**src/rtl/spi_reg_ctrl.sv**
```systemverilog
// SPI (CPHA=0) slave register file: NREG writable registers plus read-only din at address NREG.
// Define SPI_READBACK_EN to enable read data on miso; otherwise miso is tied low and din is unused.
module spi_reg_ctrl #(
   parameter int DATA_W = 8,
   parameter int NREG   = 4,
   parameter bit CPOL   = 1'b0
) (
   input  logic              clk,
   input  logic              rst,
   input  logic              sck,
   input  logic              mosi,
   input  logic              ss,
   input  logic [DATA_W-1:0] din,
   output logic              miso,
   output logic [DATA_W-1:0] dout_p,
   output logic [DATA_W-1:0] dout_n,
   output logic              done,
   output logic              err
);
   localparam int               CNT_W     = 4;
   localparam logic [CNT_W-1:0] CMD_LAST  = CNT_W'(7);
   localparam logic [CNT_W-1:0] DATA_LAST = CNT_W'(DATA_W - 1);

   typedef enum logic [1:0] {IDLE, CMD, DATA, WAIT} state_t;
   state_t r_state, w_next;

   logic [1:0]                  r_sck_s, r_ss_s, r_mosi_s, r_flush;
   logic                        r_sck_d, r_ss_d, r_armed;
   logic                        w_sck, w_ss, w_mosi;
   logic                        w_lead, w_trail, w_ss_fall, w_ss_rise;
   logic                        w_abort, w_cmd_end, w_data_end, w_rd_bad;
   logic [CNT_W-1:0]            r_bitcnt;
   logic [6:0]                  r_cmd, r_addr;
   logic [7:0]                  w_cmd_full;
   logic [DATA_W-2:0]           r_shift;
   logic [DATA_W-1:0]           w_data;
   logic                        r_wr, r_done, r_err;
   logic [NREG-1:0][DATA_W-1:0] r_regs;

   // The ss synchronizer resets to "high", so a frame requires ss to be seen
   // genuinely high (after the chain has flushed) before a falling edge counts.
   always_ff @(posedge clk or negedge rst) begin
      if (!rst) begin
         r_sck_s  <= {2{CPOL}};
         r_ss_s   <= 2'b11;
         r_mosi_s <= 2'b00;
         r_sck_d  <= CPOL;
         r_ss_d   <= 1'b1;
         r_flush  <= 2'b00;
         r_armed  <= 1'b0;
      end else begin
         r_sck_s  <= {r_sck_s[0], sck};
         r_ss_s   <= {r_ss_s[0], ss};
         r_mosi_s <= {r_mosi_s[0], mosi};
         r_sck_d  <= w_sck;
         r_ss_d   <= w_ss;
         r_flush  <= {r_flush[0], 1'b1};
         if (r_flush[1] && w_ss) r_armed <= 1'b1;
      end
   end

   assign w_sck      = r_sck_s[1];
   assign w_ss       = r_ss_s[1];
   assign w_mosi     = r_mosi_s[1];
   assign w_lead     = (w_sck != r_sck_d) && (w_sck != CPOL);
   assign w_trail    = (w_sck != r_sck_d) && (w_sck == CPOL);
   assign w_ss_fall  = r_armed && r_ss_d && !w_ss;
   assign w_ss_rise  = !r_ss_d && w_ss;
   assign w_abort    = w_ss_rise && (r_state == CMD || r_state == DATA);
   assign w_cmd_end  = (r_state == CMD) && w_lead && (r_bitcnt == CMD_LAST);
   assign w_data_end = (r_state == DATA) && w_lead && (r_bitcnt == DATA_LAST) && !w_ss_rise;
   assign w_cmd_full = {r_cmd, w_mosi};
   assign w_data     = {r_shift, w_mosi};

   always_ff @(posedge clk or negedge rst) begin
      if (!rst) r_state <= IDLE;
      else      r_state <= w_next;
   end

   always_comb begin
      w_next = r_state;
      case (r_state)
         IDLE:    if (w_ss_fall) w_next = CMD;
         CMD:     if (w_ss_rise) w_next = IDLE; else if (w_cmd_end) w_next = DATA;
         DATA:    if (w_ss_rise) w_next = IDLE; else if (w_data_end) w_next = WAIT;
         WAIT:    if (w_ss_rise) w_next = IDLE;
         default: w_next = IDLE;
      endcase
   end

   always_ff @(posedge clk or negedge rst) begin
      if (!rst) begin
         r_bitcnt <= '0;
         r_cmd    <= '0;
         r_shift  <= '0;
         r_wr     <= 1'b0;
         r_addr   <= '0;
         r_regs   <= '0;
         r_done   <= 1'b0;
         r_err    <= 1'b0;
      end else begin
         r_done <= 1'b0;
         if (r_state == IDLE || r_state == WAIT || w_ss_rise) r_bitcnt <= '0;
         else if (w_lead) r_bitcnt <= (w_cmd_end || w_data_end) ? '0 : r_bitcnt + CNT_W'(1);
         if (r_state == CMD && w_lead)  r_cmd   <= w_cmd_full[6:0];
         if (r_state == DATA && w_lead) r_shift <= w_data[DATA_W-2:0];
         if (w_cmd_end) begin
            r_wr   <= w_cmd_full[7];
            r_addr <= w_cmd_full[6:0];
         end
         // Abort outranks a write completing in the same cycle.
         if (w_abort || w_rd_bad) begin
            r_err <= 1'b1;
         end else if (w_data_end) begin
            r_done <= 1'b1;
            if (r_wr) begin
               if (r_addr < 7'(NREG)) begin
                  for (int i = 0; i < NREG; i++)
                     if (r_addr == 7'(i)) r_regs[i] <= w_data;
                  r_err <= 1'b0;
               end else begin
                  r_err <= 1'b1;
               end
            end
         end
      end
   end

`ifdef SPI_READBACK_EN
   logic [DATA_W-1:0] r_tx, w_rd_word;

   always_comb begin
      w_rd_word = '0;
      if (w_cmd_full[6:0] == 7'(NREG)) w_rd_word = din;
      for (int i = 0; i < NREG; i++)
         if (w_cmd_full[6:0] == 7'(i)) w_rd_word = r_regs[i];
   end

   // MSB is shown on entry to DATA; the trailing edge of the last command bit
   // must not shift, so shifting starts once a data bit has been sampled.
   always_ff @(posedge clk or negedge rst) begin
      if (!rst)                                              r_tx <= '0;
      else if (w_cmd_end)                                    r_tx <= w_rd_word;
      else if (r_state == DATA && w_trail && r_bitcnt != '0) r_tx <= {r_tx[DATA_W-2:0], 1'b0};
   end

   assign w_rd_bad = w_cmd_end && !w_cmd_full[7] && (w_cmd_full[6:0] > 7'(NREG));
   assign miso     = (r_state == DATA && !r_wr) ? r_tx[DATA_W-1] : 1'b0;
`else
   logic w_unused;
   assign w_unused = ^{din, r_regs};
   assign w_rd_bad = 1'b0;
   assign miso     = 1'b0;
`endif

   assign dout_p = r_regs[0];
   assign dout_n = r_regs[1];
   assign done   = r_done;
   assign err    = r_err;
endmodule
```
**config.mk**
```make
export PLATFORM = asap7
export DESIGN_NAME = spi_reg_ctrl
export DESIGN_NICKNAME = d
export VERILOG_FILES = /design/src/rtl/spi_reg_ctrl.sv
export SDC_FILE = /design/constraint.sdc
export NUM_CORES = 1
export LEC_CHECK = 0
export BUFFER_PORTS_ARGS = -buffer_cell BUFx2_ASAP7_75t_R
export CORE_ASPECT_RATIO = 1.1
export CORE_MARGIN = 1
export CORE_UTILIZATION = 35
export CORNER = BC
export CTS_CLUSTER_SIZE = 20
export DETAILED_ROUTE_END_ITERATION = 10
export PLACE_DENSITY_LB_ADDON = 0.3
export SETUP_SLACK_MARGIN = 10.0
export SYNTH_ARGS = -nofsm -noshare
export SYNTH_HDL_FRONTEND = slang
export SYNTH_SLANG_ARGS = --single-unit
```
**constraint.sdc**
```tcl
# times in ps, capacitances in fF
create_clock -name clk -period 590 [get_ports clk]
set_clock_uncertainty 20 [all_clocks]
set_input_delay 88.5 -clock clk [delete_from_list [all_inputs] [get_ports clk]]
set_output_delay 88.5 -clock clk [all_outputs]
set_load 5 [all_outputs]
```
==> reports/metrics.cfg, run 1 <==
[power]
vdd_ir_drop_max_mv=1.73
p_leak_nw=19.4
p_per_area_nw_per_um2=6220
power_w=0.000276

[clock_network]
cts_resized=0
cts_hold_buf=0
cts_sinks=57
clkSlewWorstSetupHoldPaths_ps=21
cts_buffer_depth=2
cts_max_level=3
clock-root-buffer=BUFx2
insertion_delay_ps=44
cts_setup_buffers=0
cts_tree=done
cts_buffers=9

[synth]
synth_warnings=1
ys_types=28
syn_inst=224
synthTopCellsByArea=DFFASRHQNx1, OA21x2, OR5x1
ys_ff_latch=57
seq_area_frac_synth=0.586
synthesis.area_per_instance_um2=0.165
synth_top_area_frac=0.586
synth_area_um2=36.9
yosys.area.top_type=DFFASRHQNx1

[cells_and_area]
n_fill_cell=532
antenna_cells=0
drive_gt1_frac=0.269
finish.utilization=0.434
finalNonFillerCells=387
area_growth_pct=20.4
nets=318

[route]
drc=0
vias_per_cell=5.85
vias=2263
drtIter0Drc=46
drtPass1Iterations=3
wl_um=586
antenna_left=0
wl_per_cell_um=1.51

[timing]
tightest_slew_ps=192
layout_min_cycle_time_ps=233
rsz0062_at_grt=no
relSlewSlack=0.400
final_hold_viol_count=0
tns_ps=0
maxSlewViolCount=0
setup_viol=0
timing.fmax_mhz=4300
period_share=0.395

[die]
rows=39
dieHeight_um=12.8
io_pins=32
dieArea_um2=151
core_area_um2=102
chipWidth_um=11.8
start_util=0.361

[global_routing]
grt_usage=0.0510
grt_remaining_overflow=0
grt_pass1_wl_um=978
grt_pass1_vias=2095
grt_max_degree=58

[placement]
dpl.hpwl_um=418
place_congestion=0.509
port-buffer-count=22
placed_cells=372

[setup_path]
critPathLaunchType=flip-flop
end_kind=flip-flop
critPathArrivalTime_ps=243
crit_type=reg2reg
required_ps=600
crit_fanout=13

[outcome]
outcome=completed

[min_path]
min_path_type=reg2reg

[job]
max-cap-violations=0

==> flip-flops by register name, indices dropped and copies added (netlist names), 2 cells and up <==
register	count
r_state	2
r_shift	7
dout_p	8
r_sck_s	2
r_ss_s	2
dout_n	8
r_bitcnt	4
r_addr	7
r_cmd	7
r_flush	2
r_mosi_s	2
==> Yosys cell counts, drive strengths merged <==
| cell type | number |
|---|---|
| OA21 | 27 |
| OR5 | 17 |
| AND4 | 3 |
| OR3 | 3 |
| AND5 | 4 |
| DFFASRHQN | 57 |
| AO21 | 2 |
| OAI21 | 4 |
| TIELO | 1 |
| AND2 | 10 |
| AND3 | 9 |
| NOR3 | 1 |
| AO221 | 1 |
| NAND3 | 2 |
| NAND2 | 10 |
| AOI21 | 14 |
| NOR2 | 1 |
| OA211 | 2 |
| BUF | 9 |
| AO211 | 1 |
| TIEHI | 1 |
| XOR2 | 1 |
| OR4 | 4 |
| INV | 40 |
==> cell families after synthesis <==
| family | share of synthesized area |
|---|---|
| flops | 0.586 |
| compound gates | 0.153 |
| simple gates | 0.187 |
| other cells | 0.00237 |
| xor+xnor | 0.00435 |
| buf+inv | 0.0680 |
==> final timing paths <==
| kind | start | slack [ps] | cells after the start | end |
|---|---|---|---|---|
| max in group asynchronous | rst | 415 | 1 | r_ss_d |
| worst min-delay path | r_mosi_s[0] | 9 | 1 | r_mosi_s[1] |
| worst max register to register | r_sck_s[1] | 357 | 4 | dout_n[0] |
| min in group asynchronous | rst | 57 | 1 | dout_p[5] |
| worst min register to register | r_mosi_s[0] | 9 | 1 | r_mosi_s[1] |
| worst max-delay path | r_sck_s[1] | 357 | 4 | dout_n[0] |
==> placed cells by master (no fill, tap or decap) <==
master and n:
AND2x2 10, AND3x1 9, AND4x1 3, AND5x1 2
AND5x2 2, AO211x2 1, AO21x1 2, AO221x1 1
AOI21x1 14, BUFx12 3, BUFx2 31, BUFx8 3
DFFASRHQNx1 57, INVx1 38, INVx2 2, NAND2x1 10
NAND3x1 2, NOR2x1 1, NOR3x1 1, OA211x2 2
OA21x2 27, OAI21x1 4, OR3x1 3, OR4x1 3
OR4x2 1, OR5x1 17, TIEHIx1 58, TIELOx1 1
XOR2x2 1
==> per-layer routing <==
| metal | wire [µm] | track usage |
|---|---|---|
| M2 | 223 | 0.113 |
| M3 | 300 | 0.100 |
| M4 | 51 | 0.0223 |
| M5 | 10 | 0.0163 |
| M6 | 0 | 0 |
| M7 | 0 | 0 |
==> layout make-up <==
| type | instances | area, µm² | area share |
|---|---|---|---|
| clock buffers | 15 | 1.88 | 0.0423 |
| inverters | 40 | 1.78 | 0.0400 |
| multi-input cells | 116 | 12.7 | 0.286 |
| flip-flops and latches | 57 | 21.6 | 0.486 |
| well taps | 78 | 2.27 | 0.0512 |
| tie cells | 59 | 2.58 | 0.0581 |
| repair buffers | 22 | 1.60 | 0.0361 |
==> critical path, cell delays in order, from the launching register on <==
cell	delay, ps
DFFASRHQNx1	63
INVx2	16
AND4x1	53
AND5x2	44
OA21x2	20
==> report_power, final <==
| group | leakage, nW | internal (W) | total (W) | switching (W) |
|---|---|---|---|---|
| clock | 1.53 | 0.0000768 | 0.000128 | 0.0000509 |
| sequential | 6.12 | 0.000111 | 0.000123 | 0.0000112 |
| combinational | 11.8 | 0.00000975 | 0.0000259 | 0.0000162 |
| total | 19.4 | 0.000198 | 0.000276 | 0.0000783 |
==> through the flow <==
| stage | hold slack [ps] | setup slack (ps) | cell area [µm²] |
|---|---|---|---|
| after floorplan | 10.8 | 385 | 39.4 |
| final | 9.48 | 357 | 44.4 |
| after global placement | 11.1 | 363 | 42.5 |
| after CTS | 10.2 | 356 | 44.4 |
| after global routing | 10.8 | 348 | 44.4 |
| after detailed placement | 11.2 | 362 | 42.5 |
Note: power is estimated with default switching activity, not from simulation.
==> run 2: changes to the inputs <==
==> constraint.sdc (replaced) <==
# times in ps, capacitances in fF
create_clock -name clk -period 230 [get_ports clk]
set_clock_uncertainty 20 [all_clocks]
set_input_delay 34.5 -clock clk [delete_from_list [all_inputs] [get_ports clk]]
set_output_delay 34.5 -clock clk [all_outputs]
set_load 5 [all_outputs]
==> reports/metrics.cfg, run 2 (synthesis gave the netlist of run 1 again) <==
[global_routing]
grt_usage=0.0526
grt_pass1_wl_um=1020
grt_max_degree=35
grt_remaining_overflow=0
grt_pass1_vias=2226

[route]
vias=2365
vias_per_cell=5.73
drtPass1Iterations=3
wl_um=593
antenna_left=0
drc=0
wl_per_cell_um=1.44
drtIter0Drc=80

[setup_path]
required_ps=250
r2r_slack_ps=16
critPathArrivalTime_ps=234
critPathLaunchType=flip-flop
end_kind=flip-flop
crit_fanout=19
crit_type=reg2reg

[timing]
setup_viol=0
layout_min_cycle_time_ps=214
timing.fmax_mhz=4670
maxSlewViolCount=0
tns_ps=0
relSlewSlack=0.622
final_hold_viol_count=0
rsz0062_at_grt=no
period_share=0.932
tightest_slew_ps=121

[die]
dieHeight_um=12.8
dieArea_um2=151
chipWidth_um=11.8
core_area_um2=102
io_pins=32
rows=39
start_util=0.361

[min_path]
min_path_type=reg2reg

[power]
p_per_area_nw_per_um2=14500
vdd_ir_drop_max_mv=4.60
p_leak_nw=20.8

[clock_network]
cts_buffers=9
insertion_delay_ps=44
clkSlewWorstSetupHoldPaths_ps=21
cts_buffer_depth=2
clock-root-buffer=BUFx2
cts_sinks=57
cts_max_level=3
cts_tree=done

[cells_and_area]
finish.utilization=0.450
area_growth_pct=24.9
final_cell_mix=TIEHIx1, DFFASRHQNx1, BUFx2
antenna_cells=0
drive_gt1_frac=0.325
final_common_cell=TIEHIx1
nets=343

[placement]
dpl.hpwl_um=433
port-buffer-count=22
place_congestion=0.517

[job]
max-cap-violations=0

[outcome]
outcome=completed

## run 2: cell count changes in the layout (fill, tap and decap cells not counted), sizes merged
| cell | previous run | this run |
|---|---|---|
| BUF | 37 | 62 |
| INV | 40 | 41 |
## run 2: cell type report
cell class | count | area, µm²
Fill cell | 513 | 56.2
Tie cell | 59 | 2.58
Tap cell | 78 | 2.27
Inverter | 40 | 1.78
Sequential cell | 57 | 21.6
Multi-Input combinational cell | 116 | 12.7
Timing Repair Buffer | 47 | 3.57
Clock inverter | 1 | 0.0729
Clock buffer | 15 | 1.52
## run 2: worst paths after layout
| path | start | to | cells after the start |
|---|---|---|---|
| worst max-delay path | r_bitcnt[0] | dout_n[1] | 4 |
| worst min-delay path | r_ss_s[0] | r_ss_s[1] | 1 |
| worst max register to register | r_bitcnt[0] | dout_n[1] | 4 |
| worst min register to register | r_ss_s[0] | r_ss_s[1] | 1 |
| max in group asynchronous | rst | r_armed | 4 |
| min in group asynchronous | rst | r_shift[2] | 3 |
## run 2: timing repair
item,in CTS,in global routing
hold buffers,11,4
endpoints found under the hold margin,32,6
setup buffers,0,0
gates resized for setup,0,0
## run 2: report_power, final
part / leakage (nW) / internal [W] / switching, W
Sequential: 6.12 / 0.000286 / 0.0000258
Clock: 1.18 / 0.000148 / 0.000131
Combinational: 13.5 / 0.0000328 / 0.0000458
## run 2: through the flow
step | hold WS (ps) | setup slack [ps] | std cells | area [µm²] | total power, W
2_1_floorplan | -11.3 | 24.5 | 281 | 39.4 | 0.000373
3_3_place_gp | 11.2 | 23.0 | 382 | 43.4 | 0.000393
3_5_place_dp | 11.3 | 21.6 | 382 | 43.4 | 0.000394
4_1_cts | 0.307 | 16.9 | 409 | 45.8 | 0.000674
5_1_grt | 10.0 | 11.3 | 413 | 46.1 | 0.000693
6_report | 9.04 | 15.7 | 413 | 46.1 | 0.000669
## run 2: worst max-delay path, cell delays in order (launching register included)
cell and delay, ps:
DFFASRHQNx1 59, OR3x1 27, OR4x2 49, OR5x1 37, OA21x2 14
## run 2: routing by layer
| layer | track usage | wire (µm) | vias to the layer above | share of wire |
|---|---|---|---|---|
| M2 | 0.110 | 213 | 1330 | 0.36 |
| M4 | 0.0223 | 51 | 15 | 0.086 |
| M7 | 0 | 0 | - | 0 |
| M3 | 0.108 | 317 | 95 | 0.53 |
| M1 | - | - | 925 | - |
| M6 | 0 | 0 | 0 | 0 |
| M5 | 0.0182 | 10 | 0 | 0.017 |
==> run 3: changes to the inputs <==
--- a/config.mk
+++ b/config.mk
@@ -12,7 +12,8 @@
 export CORNER = BC
 export CTS_CLUSTER_SIZE = 20
 export DETAILED_ROUTE_END_ITERATION = 10
-export PLACE_DENSITY_LB_ADDON = 0.3
+export GPL_TIMING_DRIVEN = 0
+export PLACE_DENSITY_LB_ADDON = 0.05
 export SETUP_SLACK_MARGIN = 10.0
 export SYNTH_ARGS = -nofsm -noshare
 export SYNTH_HDL_FRONTEND = slang
==> reports/metrics.cfg, run 3 (synthesis gave the netlist of run 1 again) <==
[outcome]
outcome=completed

[die]
chipWidth_um=11.8
rows=39
io_pins=32
start_util=0.361
core_area_um2=102
dieArea_um2=151
dieHeight_um=12.8

[power]
p_leak_nw=21.2
combPwrFrac=0.109
p_per_area_nw_per_um2=15400
power_switching_w=0.000207
vdd_ir_drop_max_mv=3.81
p_clk_frac=0.452
p_sw_frac=0.290
power.internal_w=0.000507
seq_power_share=0.438

[route]
wl_per_cell_um=1.59
vias=2343
drc=0
drtPass1Iterations=2
antenna_left=0
drtIter0Drc=75
vias_per_cell=5.69
wl_um=654

[cells_and_area]
drive_gt1_frac=0.323
finalNonFillerCells=412
area_growth_pct=25.4
n_fill_cell=587
final_common_cell=TIEHIx1
antenna_cells=0
final_cell_mix=TIEHIx1, DFFASRHQNx1, BUFx2
nets=342

[clock_network]
cts_buffers=9
cts_sinks=57
cts_max_level=3
clock-root-buffer=BUFx2
cts_buffer_depth=2
insertion_delay_ps=44
clkSlewWorstSetupHoldPaths_ps=21
cts_tree=done

[global_routing]
grt_usage=0.0571
grt_pass1_vias=2189
grt_max_degree=58
grt_pass1_wl_um=1070
grt_remaining_overflow=0

[setup_path]
crit_family=simple AND/OR/NAND/NOR gates
crit_type=reg2reg
cp_slowest_cell=DFFASRHQNx1
path_cells=OR3x1, OR4x2, BUFx3, OR5x1, OA21x2
critPathMaxStageDelay_ps=59
critPathBufInv=1
crit_fanout=7
required_ps=251
end_kind=flip-flop
critPathArrivalTime_ps=233
critPathLaunchType=flip-flop

[timing]
setup_viol=0
rsz0062_at_grt=no
tns_ps=0
maxSlewViolCount=0
final_hold_viol_count=0
timing.fmax_mhz=4720
period_share=0.922
tightest_slew_ps=205
relSlewSlack=0.360
layout_min_cycle_time_ps=212

[placement]
port-buffer-count=22
placed_cells=381
place_congestion=0.514
dpl.hpwl_um=457

[job]
max-cap-violations=0

[min_path]
min_path_type=in2reg

run 3: cell count changes in the layout (fill, tap and decap cells not counted):
cell,delta
BUFx8,+1
BUFx3,-6
INVx3,-1
BUFx2,+3
BUFx6f,+1
BUFx12,+1
run 3: worst min-delay path: cells and delay by family:
family | cells | cell delay, ps
buf+inv | 4 | 46
run 3: layout make-up:
cell class	count	area (µm²)	area share
well taps	78	2.27	0.0491
inverters	40	1.78	0.0384
clock buffers	16	1.85	0.0400
flip-flops and latches	57	21.6	0.467
multi-input cells	116	12.7	0.274
tie cells	59	2.58	0.0558
repair buffers	37	2.76	0.0595
plain buffers	9	0.729	0.0158
run 3: worst paths after layout:
path                                  start     endpoint  slack (ps)  cells after the start
worst max-delay path            r_bitcnt[0]    dout_n[5]          18                      5
worst min-delay path                    sck   r_sck_s[0]           4                      4
worst max register to register  r_bitcnt[0]    dout_n[5]          18                      5
worst min register to register   r_flush[0]   r_flush[1]           8                      1
max in group asynchronous               rst       r_ss_d         115                      1
min in group asynchronous               rst  r_bitcnt[1]           5                      1
run 3: power by group through the flow:
stage	Combinational (W)	Clock (W)	Sequential (W)
after floorplan	0.0000546	0	0.000319
after global placement	0.0000679	0	0.000323
after detailed placement	0.0000684	0	0.000323
after CTS	0.0000718	0.000330	0.000315
after global routing	0.0000834	0.000341	0.000315
final	0.0000781	0.000323	0.000313
run 3: what timing repair did:
action	in CTS	in global routing
endpoints found under the setup margin	4	2
hold buffers	9	2
setup buffers	1	3
gates resized for setup	0	0
endpoints found under the hold margin	3	2
pin swaps	1	0
run 3: per-layer routing:
layer | vias up | wire length (µm) | GRT usage
M2 | 1331 | 259 | 0.122
M3 | 69 | 341 | 0.117
M4 | 20 | 37 | 0.0169
M5 | 0 | 16 | 0.0245
M1 | 923 | - | -
M7 | - | 0 | 0
M6 | 0 | 0 | 0
run 3: stage by stage:
stage / hold WS (ps) / instance area (µm²) / worst slack (ps) / util / total power, W
after CTS: 0.793 / 45.9 / 14.4 / 0.448 / 0.000717
final: 3.87 / 46.3 / 17.9 / 0.452 / 0.000714
after global routing: 0.0462 / 46.3 / 12.5 / 0.452 / 0.000740
after floorplan: -11.3 / 39.4 / 24.5 / - / 0.000373
after detailed placement: 11.2 / 43.3 / 10.1 / 0.423 / 0.000392
after global placement: 11.0 / 43.3 / 11.0 / 0.423 / 0.000391
